## config.mk

```make
export PLATFORM = ihp-sg13g2
export DESIGN_NAME = uc_seq
export DESIGN_NICKNAME = d
export VERILOG_FILES = /design/src/rtl/uc_seq.sv
export SDC_FILE = /design/constraint.sdc
export NUM_CORES = 1
export LEC_CHECK = 0
export BUFFER_PORTS_ARGS = -buffer_cell sg13g2_buf_1
export CORE_ASPECT_RATIO = 0.7
export CORE_MARGIN = 20
export CORE_UTILIZATION = 30
export CTS_BUF_LIST = sg13g2_buf_8 sg13g2_buf_16
export CTS_CLUSTER_DIAMETER = 200
export DETAILED_ROUTE_END_ITERATION = 16
export SLEW_MARGIN = 20
export SYNTH_ARGS = -nofsm -noshare
export SYNTH_HDL_FRONTEND = slang
export SYNTH_SLANG_ARGS = --single-unit
```

## constraint.sdc

```tcl
create_clock -name clk -period 1.5 [get_ports clk]
set_input_delay 0.15 -clock clk [delete_from_list [all_inputs] [get_ports clk]]
set_output_delay 0.15 -clock clk [all_outputs]
set_load 0.01 [all_outputs]
```

## src/rtl/uc_seq.sv

```systemverilog
// Sequential control unit for the microc datapath: START bubble, RUN decode, sticky HALT,
// with a saturating retired-instruction counter and a wrapping taken-branch counter.
module uc_seq #(
    parameter int CNT_W = 16,
    parameter int BR_W  = 8
) (
    input  logic             clk,
    input  logic             reset,
    input  logic [5:0]       Opcode,
    input  logic             z,
    output logic             s_inc,
    output logic             s_inm,
    output logic             we3,
    output logic             wez,
    output logic [2:0]       Op,
    output logic             pc_hold,
    output logic             halted,
    output logic [CNT_W-1:0] icount,
    output logic [BR_W-1:0]  brcount
);
    localparam logic [1:0] S_START = 2'd0;
    localparam logic [1:0] S_RUN   = 2'd1;
    localparam logic [1:0] S_HALT  = 2'd2;

    logic [1:0]       state_q, state_d;
    logic [CNT_W-1:0] icount_q, icount_d;
    logic [BR_W-1:0]  brcount_q, brcount_d;
    logic             retire;

    // Outputs default to the idle/bubble word; only RUN overrides them.
    always_comb begin
        s_inc   = 1'b1;
        s_inm   = 1'b0;
        we3     = 1'b0;
        wez     = 1'b0;
        Op      = 3'b000;
        pc_hold = 1'b1;
        retire  = 1'b0;
        state_d = state_q;
        case (state_q)
            S_START: state_d = S_RUN;
            S_RUN: begin
                pc_hold = 1'b0;
                retire  = 1'b1;
                casez (Opcode)
                    6'b000???: begin
                        Op  = Opcode[2:0];
                        we3 = 1'b1;
                        wez = 1'b1;
                    end
                    6'b001???: begin
                        we3   = 1'b1;
                        s_inm = 1'b1;
                    end
                    6'b010000: s_inc = 1'b0;
                    6'b010001: s_inc = ~z;
                    6'b010010: s_inc = z;
                    6'b111111: begin
                        pc_hold = 1'b1;
                        retire  = 1'b0;
                        state_d = S_HALT;
                    end
                    default: ;
                endcase
            end
            S_HALT: state_d = S_HALT;
            default: state_d = S_START;
        endcase
    end

    always_comb begin
        icount_d  = icount_q;
        brcount_d = brcount_q;
        if (retire && icount_q != {CNT_W{1'b1}})
            icount_d = icount_q + CNT_W'(1);
        if (state_q == S_RUN && !s_inc)
            brcount_d = brcount_q + BR_W'(1);
    end

    always_ff @(posedge clk) begin
        if (!reset) begin
            state_q   <= S_START;
            icount_q  <= '0;
            brcount_q <= '0;
        end else begin
            state_q   <= state_d;
            icount_q  <= icount_d;
            brcount_q <= brcount_d;
        end
    end

    assign halted  = (state_q == S_HALT);
    assign icount  = icount_q;
    assign brcount = brcount_q;
endmodule

```

# == Word level (Yosys, flattened, before mapping) ==
# Cells that the tools add are included.
# totals
in_bits,9
regBits,26
# op_classes
n_mux,16
n_bitwise,1
n_reduce_logical,6
eq_ne,9
addsub,2
# ops
cell,count
6-bit by 5-bit == test with 1-bit output (second input constant),3
16-bit by 1-bit adder with 16-bit output (second input constant),1
16-bit != test (second input constant),1
1-bit two-way mux,11
8-bit by 1-bit adder with 8-bit output (second input constant),1
6-bit == test (second input constant),1
3-bit two-way mux,2
2-bit case mux with 3 select lines,1
3-bit by 1-bit == test with 1-bit output (second input constant),1
3-bit zero test,1
1-bit case mux with 3 select lines,1
2-bit by 1-bit == test with 1-bit output (second input constant),1
2-bit == test (second input constant),1
1-bit logical AND,2
2-bit zero test,1
2-bit two-way mux,1
2-bit by 1-bit != test with 1-bit output (second input constant),1
2-bit OR reduction,1
1-bit zero test,1
1-bit NOT,1

# == Longest topological paths before layout ==
# Gate-level depths: netlist of run 1.
# depth
word_depth,5
ltp_mapped,7
depth_no_buf,5

# == Worst setup path after synthesis of run 1 ==
# Ideal clock, no wire load.
# synth_path
path_type,reg2reg
startpoint,"register icount_q[1], in the netlist icount[1]"
endpoint,"register icount_q[11], in the netlist icount[11]"
period_less_slack_ps,1196
t_arrival_ps,1072
t_required_ps,1376
path_slack_ps,304
path_stages_with_launch,7
cell_sequence,dfrbpq_1 > and4_1 > buf_8 > nand4_1 > nor4_1 > xnor2_1 > nor2_1
# synth_between
elab_chain_len,2
word_cells_on_any_way,3
classes_between,add/sub (1); eq/ne (1); reduce/logical (1)
# synth_lines
item,line,text
from (decl),26,"logic [CNT_W-1:0] icount_q, icount_d;"
from (signal assigned),87,icount_q <= icount_d;
branches (longest 2 deep; another with 16-bit by 1-bit adder with 16-bit output),n/a,
# Several ways; the timed one is not identified.
# A chain may end at the register's enable or synchronous reset.

# == Worst setup path in the final report of run 1 ==
# Ends and elaborated chain as after synthesis.

==> results of run 1 <==
[registers in the layout (all words and copies together) (netlist names)]
| register | flops |
|---|---|
| state_q | 2 |
| brcount | 8 |
| icount | 16 |
[layout make-up]
cell class	count	share of cell area, %
multi-input combinational	116	36.8
timing repair buffer	50	11.5
inverter	10	1.71
clock buffer	5	3.71
tie	26	5.94
clock inverter	2	0.342
sequential	26	40.1
[power groups by stage]
stage	Combinational, W	Clock [W]	Sequential, W
after floorplan	0.0000380	0	0.000960
after global placement	0.0000605	0	0.000959
after detailed placement	0.0000603	0	0.000960
after CTS	0.0000605	0.000432	0.000951
after global routing	0.0000691	0.000462	0.000951
final	0.0000600	0.000419	0.000951
[final timing paths]
| kind | startpoint | to | slack, ns | depth (start not counted) |
|---|---|---|---|---|
| max reg2reg | icount[1] | icount[11] | 0.18 | 5 |
| min | reset | icount[2] | 0.25 | 3 |
| min reg2reg | state_q[0] | state_q[0] | 0.30 | 1 |
| max | icount[1] | icount[11] | 0.18 | 5 |
[per-layer routing]
metal | GRT usage [%] | wire length [µm]
Metal3 | 6.83 | 2210
Metal2 | 9.77 | 2640
Metal5 | 0 | 0
Metal4 | 0 | 51
[worst register-to-register path: stages, from the launching register on]
cell and delay, ns:
dfrbpq_1 0.22, and4_1 0.25, nand4_1 0.31, nor4_1 0.25, xnor2_1 0.13, nor2_1 0.04
[kinds of logic after synthesis]
kind of cell | after synthesis | synth area share (%)
AO/OA/AOI/OAI | 20 | 7.18
XOR/XNOR | 13 | 7.32
buffers and inverters | 15 | 5.00
flip-flops | 26 | 49.4
multiplexers | 2 | 1.41
other | 1 | 0.281
AND/OR/NAND/NOR | 81 | 29.4
[synthesized netlist by cell type (all sizes together), types with 3 or more instances]
cell type  number
xnor2           7
nand3           6
nor4            6
inv            10
dfrbpq         26
or3             4
nand4           7
o21ai           9
xor2            6
a21oi          10
and2            8
nor3            6
nand2b          3
buf             4
nor2b           3
nor2           24
nand2           8
[stage by stage]
| stage | std cells | hold WS (ns) | area (µm²) | total power (W) |
|---|---|---|---|---|
| after floorplan | 183 | 0.232 | 2760 | 0.000998 |
| after global placement | 228 | 0.290 | 3050 | 0.00102 |
| after detailed placement | 228 | 0.292 | 3050 | 0.00102 |
| after CTS | 235 | 0.254 | 3180 | 0.00144 |
| after global routing | 235 | 0.270 | 3180 | 0.00148 |
| final | 235 | 0.253 | 3180 | 0.00143 |
==> impl_summary.log, run 1 <==
INFO  metric synthDistinctLibCells = 28
INFO  metric grt_max_degree = 9
INFO  metric report.final.slew_viol_count = 0
INFO  metric finalSetupViolCount = 0
INFO  metric final_nets = 244
INFO  metric routedWlPerCell = 20.9 µm
INFO  metric synth_area = 2580 µm²
INFO  metric detail_route.drc_violations = 0
INFO  metric vias = between 1000 and 1500
INFO  metric floorplan.die_area = approximately 18000 µm²
INFO  metric leakage = ~300 nW
INFO  metric drt_wl_total = 4900 µm
INFO  metric antenna_found_initial = 0
INFO  metric regArea = about 1300 µm²
INFO  metric fin_worst_skew = 0.00221 ns
INFO  metric clock_sink_count = 26
INFO  metric critical_path_peak_fanout = 6
INFO  metric h_tree_depth = 2
INFO  metric synthesis.instances = about 160
INFO  metric fillerInstances = approximately 500
INFO  metric final_core_util = approximately two fifths
INFO  metric critPathTopFamily = simple AND/OR/NAND/NOR gates
INFO  metric post_cts_sizing_count = 0
INFO  metric timing.hold.worst.class = input pin to flop
INFO  metric dpl_worst_slack = ~0.17 ns
INFO  metric max_freq = ~760 MHz
INFO  metric setup-tns-final = 0 ns
INFO  metric ctsHoldBuffers = 0
INFO  metric diodes = 0
INFO  metric drt_pass_1_iters = 4
INFO  metric unrepaired_setup_endpoints_after_global_routing = no
INFO  metric synthTopCellsByArea = dfrbpq_1, nor2_1, xnor2_1
INFO  metric multi_input_combinational_cell_area = around 1200 µm²
INFO  metric gpl.final_weighted_congestion = slightly below 0.5
INFO  metric layout_min_cycle_time = ~1.3 ns
INFO  metric grt_pass1_wl = ~8000 µm
INFO  metric area_delta_synth_final = 23.3%
INFO  metric clock_input_transition_at_the_sequential_cells_of_the_worst_setup_and_hold_paths = roughly 0.03 ns
INFO  metric critPathSlowestCell = nand4_1
INFO  metric worstPathBufferInverterCount = 0
INFO  metric worst_ep_arrival_time = roughly 1.4 ns
INFO  metric setup.worst_path.start_class = flop
INFO  metric mostFrequentLayoutCell = buf_1
INFO  metric drt_iter0_drc = between 50 and 60
INFO  metric timing.max_cap.violations = 0
INFO  metric cp_data_required_time = around 1.5 ns
INFO  metric power.sequential.fraction = about two thirds
INFO  metric cts-root-to-sink-buffers = 2
INFO  metric clock_tree_from_tritoncts = built
INFO  metric synth_warnings = 1
INFO  metric pin_count = between 40 and 50
INFO  metric syn_avg_cell_area = roughly 16 µm²
INFO  metric headroom_to_the_max_slew_limit = 88.1%
INFO  metric hold_violations = 0
INFO  metric layout_worst_path_cycle_share = roughly nine tenths
INFO  metric outcome = complete, no violations
INFO  metric mostFrequentLayoutCells = buf_1, dfrbpq_1, tiehi
INFO  metric crit_chain = and4_1, nand4_1, nor4_1, xnor2_1, nor2_1
INFO  metric comb_power_share = roughly 4.2%
INFO  metric worst_path_largest_cell_delay = 0.31 ns
INFO  metric fanout_violations = 0
INFO  metric tap_cells = 0
INFO  metric synth.ff_latch_count = 26
INFO  metric die_h = 118 µm
INFO  metric p_sw = between 0.0002 and 0.00025 W
INFO  metric initial_core_util = around a third
INFO  metric timing.critical_path.to_type = flop
INFO  metric vias_per_cell = 5.14
INFO  metric die-width = roughly 150 µm
INFO  metric yosysTopAreaCell = dfrbpq_1
INFO  metric synth.yosys.seq_area_share = 49.4%
INFO  metric worst_ir_drop_vdd = 3.82 mV
INFO  metric placement.io_buffers = 41
INFO  metric worst_skew_pair.late_latency = approximately 0.15 ns
INFO  metric max_slew.worst_pin.slew = 0.298 ns
INFO  metric setup.worst_path.class = flop to flop
INFO  metric root_buffer = buf_8
INFO  metric dominantRegCellSynth = dfrbpq_1
INFO  metric cts_made_buffers = 5
INFO  metric drive_above_1_share = around 3.8%
INFO  metric coreArea = around 7900 µm²
INFO  metric top_area_cell_type_share_of_the_netlist_area = around half
INFO  metric netSwitchingFraction = approximately 15%
INFO  metric cell_internal_pwr = 0.00122 W
INFO  metric clock_power_share = between 20 and 30%
INFO  metric post_cts_setup_buffer_count = 0
INFO  metric layout_setup_ws = between 0.15 and 0.2 ns
INFO  metric grtUsageTotal = approximately 4%
INFO  metric power-per-cell-area = 450 nW/µm²
INFO  metric first_global_vias = 1287
INFO  metric place_hpwl = ~4000 µm
INFO  metric global_route.overflow_total = 0
INFO  metric antenna_violating_nets_post_route = 0
INFO  metric row_count = 19
(Power assumes the default switching activity.)
==> run 2, diff against run 1 <==
- ABC_AREA: default -> 1
==> impl_summary.log, run 2 <==
INFO  metric clock_tree_from_tritoncts = built
INFO  metric setup_slack_reg_to_reg = roughly 0.011 ns
INFO  metric report.final.slew_viol_count = 0
INFO  metric worst_hold_path.endpoint = icount[14]
INFO  metric yosysTopAreaCell = dfrbpq_1
INFO  metric power-per-cell-area = 413 nW/µm²
INFO  metric synthDistinctLibCells = 24
INFO  metric gpl.final_weighted_congestion = between 0.5 and 0.6
INFO  metric setup.worst_path.class = flop to flop
INFO  metric layout_worst_path_cycle_share = between 90% and 100%
INFO  metric timing.max_cap.violations = 0
INFO  metric grtUsageTotal = 4.11%
INFO  metric mostFrequentLayoutCells = buf_1, tiehi, dfrbpq_1
INFO  metric tap_cells = 0
INFO  metric power.sequential.fraction = approximately 65%
INFO  metric dominant_combinational_cell_family_by_area_after_synthesis = simple AND/OR/NAND/NOR gates
INFO  metric finalSetupViolCount = 0
INFO  metric ctsHoldBuffers = 0
INFO  metric fillerInstances = between 500 and 600
INFO  metric fanout_violations = 0
INFO  metric synth.ff_latch_count = 26
INFO  metric drive_above_1_share = a little under a quarter
INFO  metric comb_power_share = roughly 7.0%
INFO  metric diodes = 0
INFO  metric cp_data_required_time = 1.52 ns
INFO  metric synth_area = 2630 µm²
INFO  metric coreArea = 8460 µm²
INFO  metric worst_skew_pair.late_latency = 0.14 ns
INFO  metric floorplan.die_area = about 18000 µm²
INFO  metric synthesis.instances = around 180
INFO  metric place.detailed.instances = 253
INFO  metric yosys.area_share.simple = about a third
INFO  metric antenna_violating_nets_post_route = 0
INFO  metric synth.yosys.seq_area_share = about 48%
INFO  metric max_freq = 672 MHz
INFO  metric compound_gate_fraction_of_synth_area = roughly 8.4%
INFO  metric syn_avg_cell_area = ~15 µm²
INFO  metric synth.most_common_cell = nand2_1
INFO  metric headroom_to_the_max_slew_limit = between 90% and 100%
INFO  metric placement.io_buffers = 41
INFO  metric cts-root-to-sink-buffers = 2
INFO  metric netSwitchingFraction = between 10% and 20%
INFO  metric drt_iter0_drc = 43
INFO  metric largest_register_ff_count = 16
INFO  metric synth.cells.most_frequent = nand2_1, dfrbpq_1, nor2_1
INFO  metric vias_per_cell = a little under 5
INFO  metric vias = ~1400
INFO  metric setup.worst_path.start_class = flop
INFO  metric worst_ep_arrival_time = ~1.5 ns
INFO  metric final_nets = between 200 and 300
INFO  metric timing.critical_path.to_type = flop
INFO  metric layout_min_cycle_time = ~1.5 ns
INFO  metric area_delta_synth_final = 36.2%
INFO  metric hold_violations = 0
INFO  metric holdPathStages = 3
INFO  metric place_hpwl = between 4000 and 5000 µm
INFO  metric clock_input_transition_at_the_sequential_cells_of_the_worst_setup_and_hold_paths = about 0.03 ns
INFO  metric dominantRegCellSynth = dfrbpq_1
INFO  metric mostFrequentLayoutCell = buf_1
INFO  metric critical_path_peak_fanout = 6
INFO  metric die-width = 152 µm
INFO  metric unrepaired_setup_endpoints_after_global_routing = yes
INFO  metric synth_warnings = 1
INFO  metric global_route.overflow_total = 0
INFO  metric die_h = 118 µm
INFO  metric dpl_cell_area = 3160 µm²
INFO  metric grt_max_degree = 9
INFO  metric clock_sink_count = 26
INFO  metric timing.hold.worst.class = input pin to flop
INFO  metric xor_and_xnor_area_share_after_synthesis = about 3.3%
INFO  metric leakage = between 300 and 400 nW
INFO  metric row_count = 20
INFO  metric max_slew.worst_pin.slew = between 0.15 and 0.2 ns
INFO  metric worst_ir_drop_vdd = 4.27 mV
INFO  metric p_sw = between 0.0002 and 0.00025 W
INFO  metric fin_worst_skew = between 0.002 and 0.0025 ns
INFO  metric design_power_total = ~0.0015 W
INFO  metric worst-r2r-cell-count = 11
INFO  metric hold_path_startpoint = reset
INFO  metric multi_input_combinational_cell_area = 1250 µm²
INFO  metric drt_pass_1_iters = 3
INFO  metric synthTopCellsByArea = dfrbpq_1, nand2_1, nor2_1
INFO  metric clock_power_share = 28.4%
INFO  metric antenna_found_initial = 0
INFO  metric first_global_vias = roughly 1400
INFO  metric root_buffer = buf_8
INFO  metric cell_internal_pwr = 0.00124 W
INFO  metric h_tree_depth = 2
INFO  metric pin_count = 42
INFO  metric drt_wl_total = around 5600 µm
INFO  metric routedWlPerCell = roughly 20 µm
INFO  metric outcome = complete, no violations
INFO  metric initial_core_util = 31.2%
INFO  metric detail_route.drc_violations = 0
INFO  metric final_cell_area = between 3000 and 4000 µm²
INFO  metric cts_made_buffers = 5
INFO  metric grt_pass1_wl = ~8400 µm
INFO  metric regToRegStartpoint = icount[1]
INFO  metric regToRegEndpoint = icount[12]
INFO  metric synthMuxAreaShare = 0%
INFO  metric regArea = approximately 1300 µm²
INFO  metric final_core_util = about 42%
INFO  metric final-instance-count-excl-fill = between 200 and 300
INFO  metric top_area_cell_type_share_of_the_netlist_area = about half
==> run 2: changes by cell type after synthesis, sizes merged, moves of 3 or more <==
cell	change
nand3	+8
o21ai	-7
xor2	-6
or3	-4
inv	+12
nor3	+8
nand2	+25
nor2b	+6
nand4	-5
nor2	-3
and2	-6
nor4	-5
a21oi	+7
==> run 2: layer usage <==
metal | vias up | global-route usage, % | wire length, µm
Metal1 | 766 | - | -
Metal2 | 582 | 8.89 | 2720
Metal3 | 2 | 7.66 | 2830
Metal4 | 0 | 0 | 29
Metal5 | - | 0 | 0
==> run 2: worst max-delay path, stage by stage, from the launching register on <==
cell and delay [ns]:
dfrbpq_2 0.19, nand2_2 0.06, nor3_2 0.09, nand4_1 0.16, nor3_2 0.13, nand3_1 0.12, nor3_2 0.10, nand3_1 0.15
buf_4 0.12, nand2_2 0.09, nand2_1 0.08, a21oi_2 0.07
==> run 2: stage by stage <==
step	setup TNS, ns	hold WS [ns]	setup slack, ns
final	0	0.231	0.0113
after global routing	-1.43	0.245	-0.143
after CTS	0	0.234	0.00698
after detailed placement	0	0.260	0.00914
after global placement	0	0.249	0.0844
after floorplan	0	0.236	0.0584
==> run 2: area by class of cell <==
cell class,instances,share of cell area [%]
clock buffer,5,3.29
clock inverter,2,0.303
inverter,22,3.54
multi-input combinational,123,34.9
sequential,26,35.7
tie,26,5.26
timing repair buffer,76,17.0
==> run 2: power groups by stage <==
| stage | Clock [W] | Combinational, W | Sequential [W] |
|---|---|---|---|
| after floorplan | 0 | 0.0000567 | 0.000968 |
| after global placement | 0 | 0.0000943 | 0.000964 |
| after detailed placement | 0 | 0.0000946 | 0.000965 |
| after CTS | 0.000433 | 0.0000953 | 0.000955 |
| after global routing | 0.000457 | 0.000116 | 0.000958 |
| final | 0.000421 | 0.000104 | 0.000958 |
==> run 2: what timing repair did <==
| action | CTS | global route |
|---|---|---|
| setup endpoints to repair | 2 | 18 |
| resized for setup | 2 | 37 |
| setup buffers | 7 | 13 |
| pin swaps | 0 | 5 |
==> run 2: how the worst max path moves through the flow <==
stage | slack (ns) | endpoint | depth (start not counted) | start
after floorplan | 0.06 | icount[10] | 11 | icount[0]
after global placement | 0.08 | icount[8] | 11 | icount[3]
after detailed placement | 0.009 | icount[8] | 11 | icount[3]
after CTS | 0.007 | icount[12] | 11 | icount[3]
after global routing | -0.14 | icount[12] | 11 | icount[1]
final | 0.01 | icount[12] | 11 | icount[1]
==> run 2: cells by family (layout without fill, tap and decap cells) <==
family | count (synthesis) | count (layout)
AO/OA/AOI/OAI | 19 | 19
XOR/XNOR | 6 | 6
buffers and inverters | 27 | 105
flip-flops | 26 | 26
other | 1 | 26
AND/OR/NAND/NOR | 98 | 98
==> run 3, diff against run 2 <==
- PLACE_DENSITY: default -> 0.58
==> impl_summary.log, run 3 (synthesis gave the netlist of run 2 again) <==
INFO  metric outcome = complete, no violations
INFO  metric global_route.overflow_total = 0
INFO  metric final_nets = approximately 280
INFO  metric timing.max_cap.violations = 0
INFO  metric layout_worst_path_cycle_share = roughly 95%
INFO  metric drt_pass_1_iters = 4
INFO  metric grt_pass1_wl = just over 8000 µm
INFO  metric hold_violations = 0
INFO  metric worst_ir_drop_vdd = 11.9 mV
INFO  metric gpl.final_weighted_congestion = approximately 0.54
INFO  metric final-instance-count-excl-fill = 267
INFO  metric report.final.slew_viol_count = 0
INFO  metric critPathTopFamily = simple AND/OR/NAND/NOR gates
INFO  metric antenna_violating_nets_post_route = 0
INFO  metric tap_cells = 0
INFO  metric crit_chain = nand2_2, nor3_2, nand4_1, nor3_2, nand3_1, nor3_2, nand3_1, buf_4, buf_4, nand3_1, nand2_1, nor2_2
INFO  metric initial_core_util = between 30% and 40%
INFO  metric area_delta_synth_final = 29.2%
INFO  metric busiest_layer = Metal2
INFO  metric first_global_vias = approximately 1400
INFO  metric antenna_found_initial = 0
INFO  metric place.detailed.instances = about 260
INFO  metric diodes = 0
INFO  metric metal2_length = between 2000 and 3000 µm
INFO  metric clock_input_transition_at_the_sequential_cells_of_the_worst_setup_and_hold_paths = 0.03 ns
INFO  metric fin_worst_skew = ~0.0016 ns
INFO  metric leakage = ~320 nW
INFO  metric die_h = approximately 120 µm
INFO  metric floorplan.die_area = about 18000 µm²
INFO  metric headroom_to_the_max_slew_limit = roughly nine tenths
INFO  metric routedWlPerCell = just under 20 µm
INFO  metric mostFrequentLayoutCell = buf_1
INFO  metric setup.worst_path.class = flop to flop
INFO  metric coreArea = between 8000 and 9000 µm²
INFO  metric mostFrequentLayoutCells = buf_1, tiehi, dfrbpq_1
INFO  metric critical_path_peak_fanout = 8
INFO  metric wl_metal3 = 2650 µm
INFO  metric final_cell_area = ~3400 µm²
INFO  metric largest_register_ff_count = 16
INFO  metric worstPathBufferInverterCount = 2
INFO  metric power-per-cell-area = between 400 and 500 nW/µm²
INFO  metric placement.io_buffers = 41
INFO  metric dr_wl_metal4 = 0 µm
INFO  metric clock_tree_from_tritoncts = built
INFO  metric grt_use_metal2 = 8.60%
INFO  metric groute.layer.metal3.usage = between 7 and 8%
INFO  metric layout_min_cycle_time = 1.43 ns
INFO  metric dpl_cell_area = between 3000 and 4000 µm²
INFO  metric fillerInstances = approximately 560
INFO  metric detail_route.drc_violations = 0
INFO  metric regArea = 1280 µm²
INFO  metric die-width = 152 µm
INFO  metric clock_sink_count = 26
INFO  metric grt_max_degree = 9
INFO  metric timing.hold.worst.class = flop to flop
INFO  metric vias = 1310
INFO  metric cts_made_buffers = 5
INFO  metric worst_skew_pair.late_latency = between 0.1 and 0.15 ns
INFO  metric critPathSlowestCell = dfrbpq_1
INFO  metric setup.worst_path.start_class = flop
INFO  metric drt_wl_total = 5160 µm
INFO  metric drive_above_1_share = 16.5%
INFO  metric max_slew.worst_pin.slew = 0.275 ns
INFO  metric multi_input_combinational_cell_area = 1200 µm²
INFO  metric ctsHoldBuffers = 0
INFO  metric cts-root-to-sink-buffers = 2
INFO  metric row_count = 20
INFO  metric drt_iter0_drc = 39
INFO  metric max_freq = 698 MHz
INFO  metric setup-tns-final = 0 ns
INFO  metric place_hpwl = 4240 µm
INFO  metric worst_path_largest_cell_delay = 0.19 ns
INFO  metric final_core_util = roughly 40%
INFO  metric root_buffer = buf_8
INFO  metric finalSetupViolCount = 0
INFO  metric grt_use_metal4 = 0%
INFO  metric cp_data_required_time = 1.52 ns
INFO  metric grtUsageTotal = under 10%
INFO  metric fanout_violations = 0
INFO  metric h_tree_depth = 2
INFO  metric timing.critical_path.to_type = flop
INFO  metric pin_count = 42
INFO  metric vias_per_cell = between 4 and 5
INFO  metric worst_ep_arrival_time = 1.46 ns
INFO  metric unrepaired_setup_endpoints_after_global_routing = yes
## run 3: stage by stage
step | worst slack (ns) | hold slack [ns] | power (W)
2_1_floorplan | 0.0584 | 0.236 | 0.00103
3_3_place_gp | 0.0897 | 0.242 | 0.00106
3_5_place_dp | 0.0543 | 0.246 | 0.00106
4_1_cts | 0.0381 | 0.255 | 0.00149
5_1_grt | -0.0650 | 0.264 | 0.00153
6_report | 0.0679 | 0.254 | 0.00147
## run 3: area by class of cell
type | count | share of cell area (%)
Inverter | 22 | 3.68
Timing Repair Buffer | 63 | 14.1
Multi-Input combinational cell | 123 | 35.4
Sequential cell | 26 | 37.5
Tie cell | 26 | 5.54
Clock inverter | 2 | 0.320
Clock buffer | 5 | 3.46
## run 3: routing by layer
metal | vias up | part of all wire, %
Metal5 | - | 0
Metal4 | 0 | 0
Metal3 | 0 | 51
Metal2 | 567 | 49
Metal1 | 743 | -
## run 3: worst paths after layout
| check | from | to | slack, ns | depth (start not counted) |
|---|---|---|---|---|
| setup / recovery | icount[1] | icount[0] | 0.07 | 12 |
| hold / removal | state_q[1] | state_q[0] | 0.25 | 1 |
| setup reg to reg | icount[1] | icount[0] | 0.07 | 12 |
| hold reg to reg | state_q[1] | state_q[0] | 0.25 | 1 |
## run 3: what timing repair did
action,in CTS,in global routing
gates resized for setup,0,13
setup buffers,0,4
endpoints found under the setup margin,0,15
hold endpoints to repair,0,0
## run 3: worst reg2reg max path, stage by stage (launching register included)
cell,delay [ns]
dfrbpq_1,0.19
nand2_2,0.06
nor3_2,0.08
nand4_1,0.17
nor3_2,0.11
nand3_1,0.13
nor3_2,0.10
nand3_1,0.12
buf_4,0.13
buf_4,0.09
nand3_1,0.04
nand2_1,0.06
nor2_2,0.05
## run 3: power breakdown
| part | switching (W) | internal [W] |
|---|---|---|
| Combinational | 0.0000666 | 0.0000331 |
| Clock | 0.000167 | 0.000250 |
| Sequential | 0.00000392 | 0.000952 |
| Total | 0.000237 | 0.00124 |
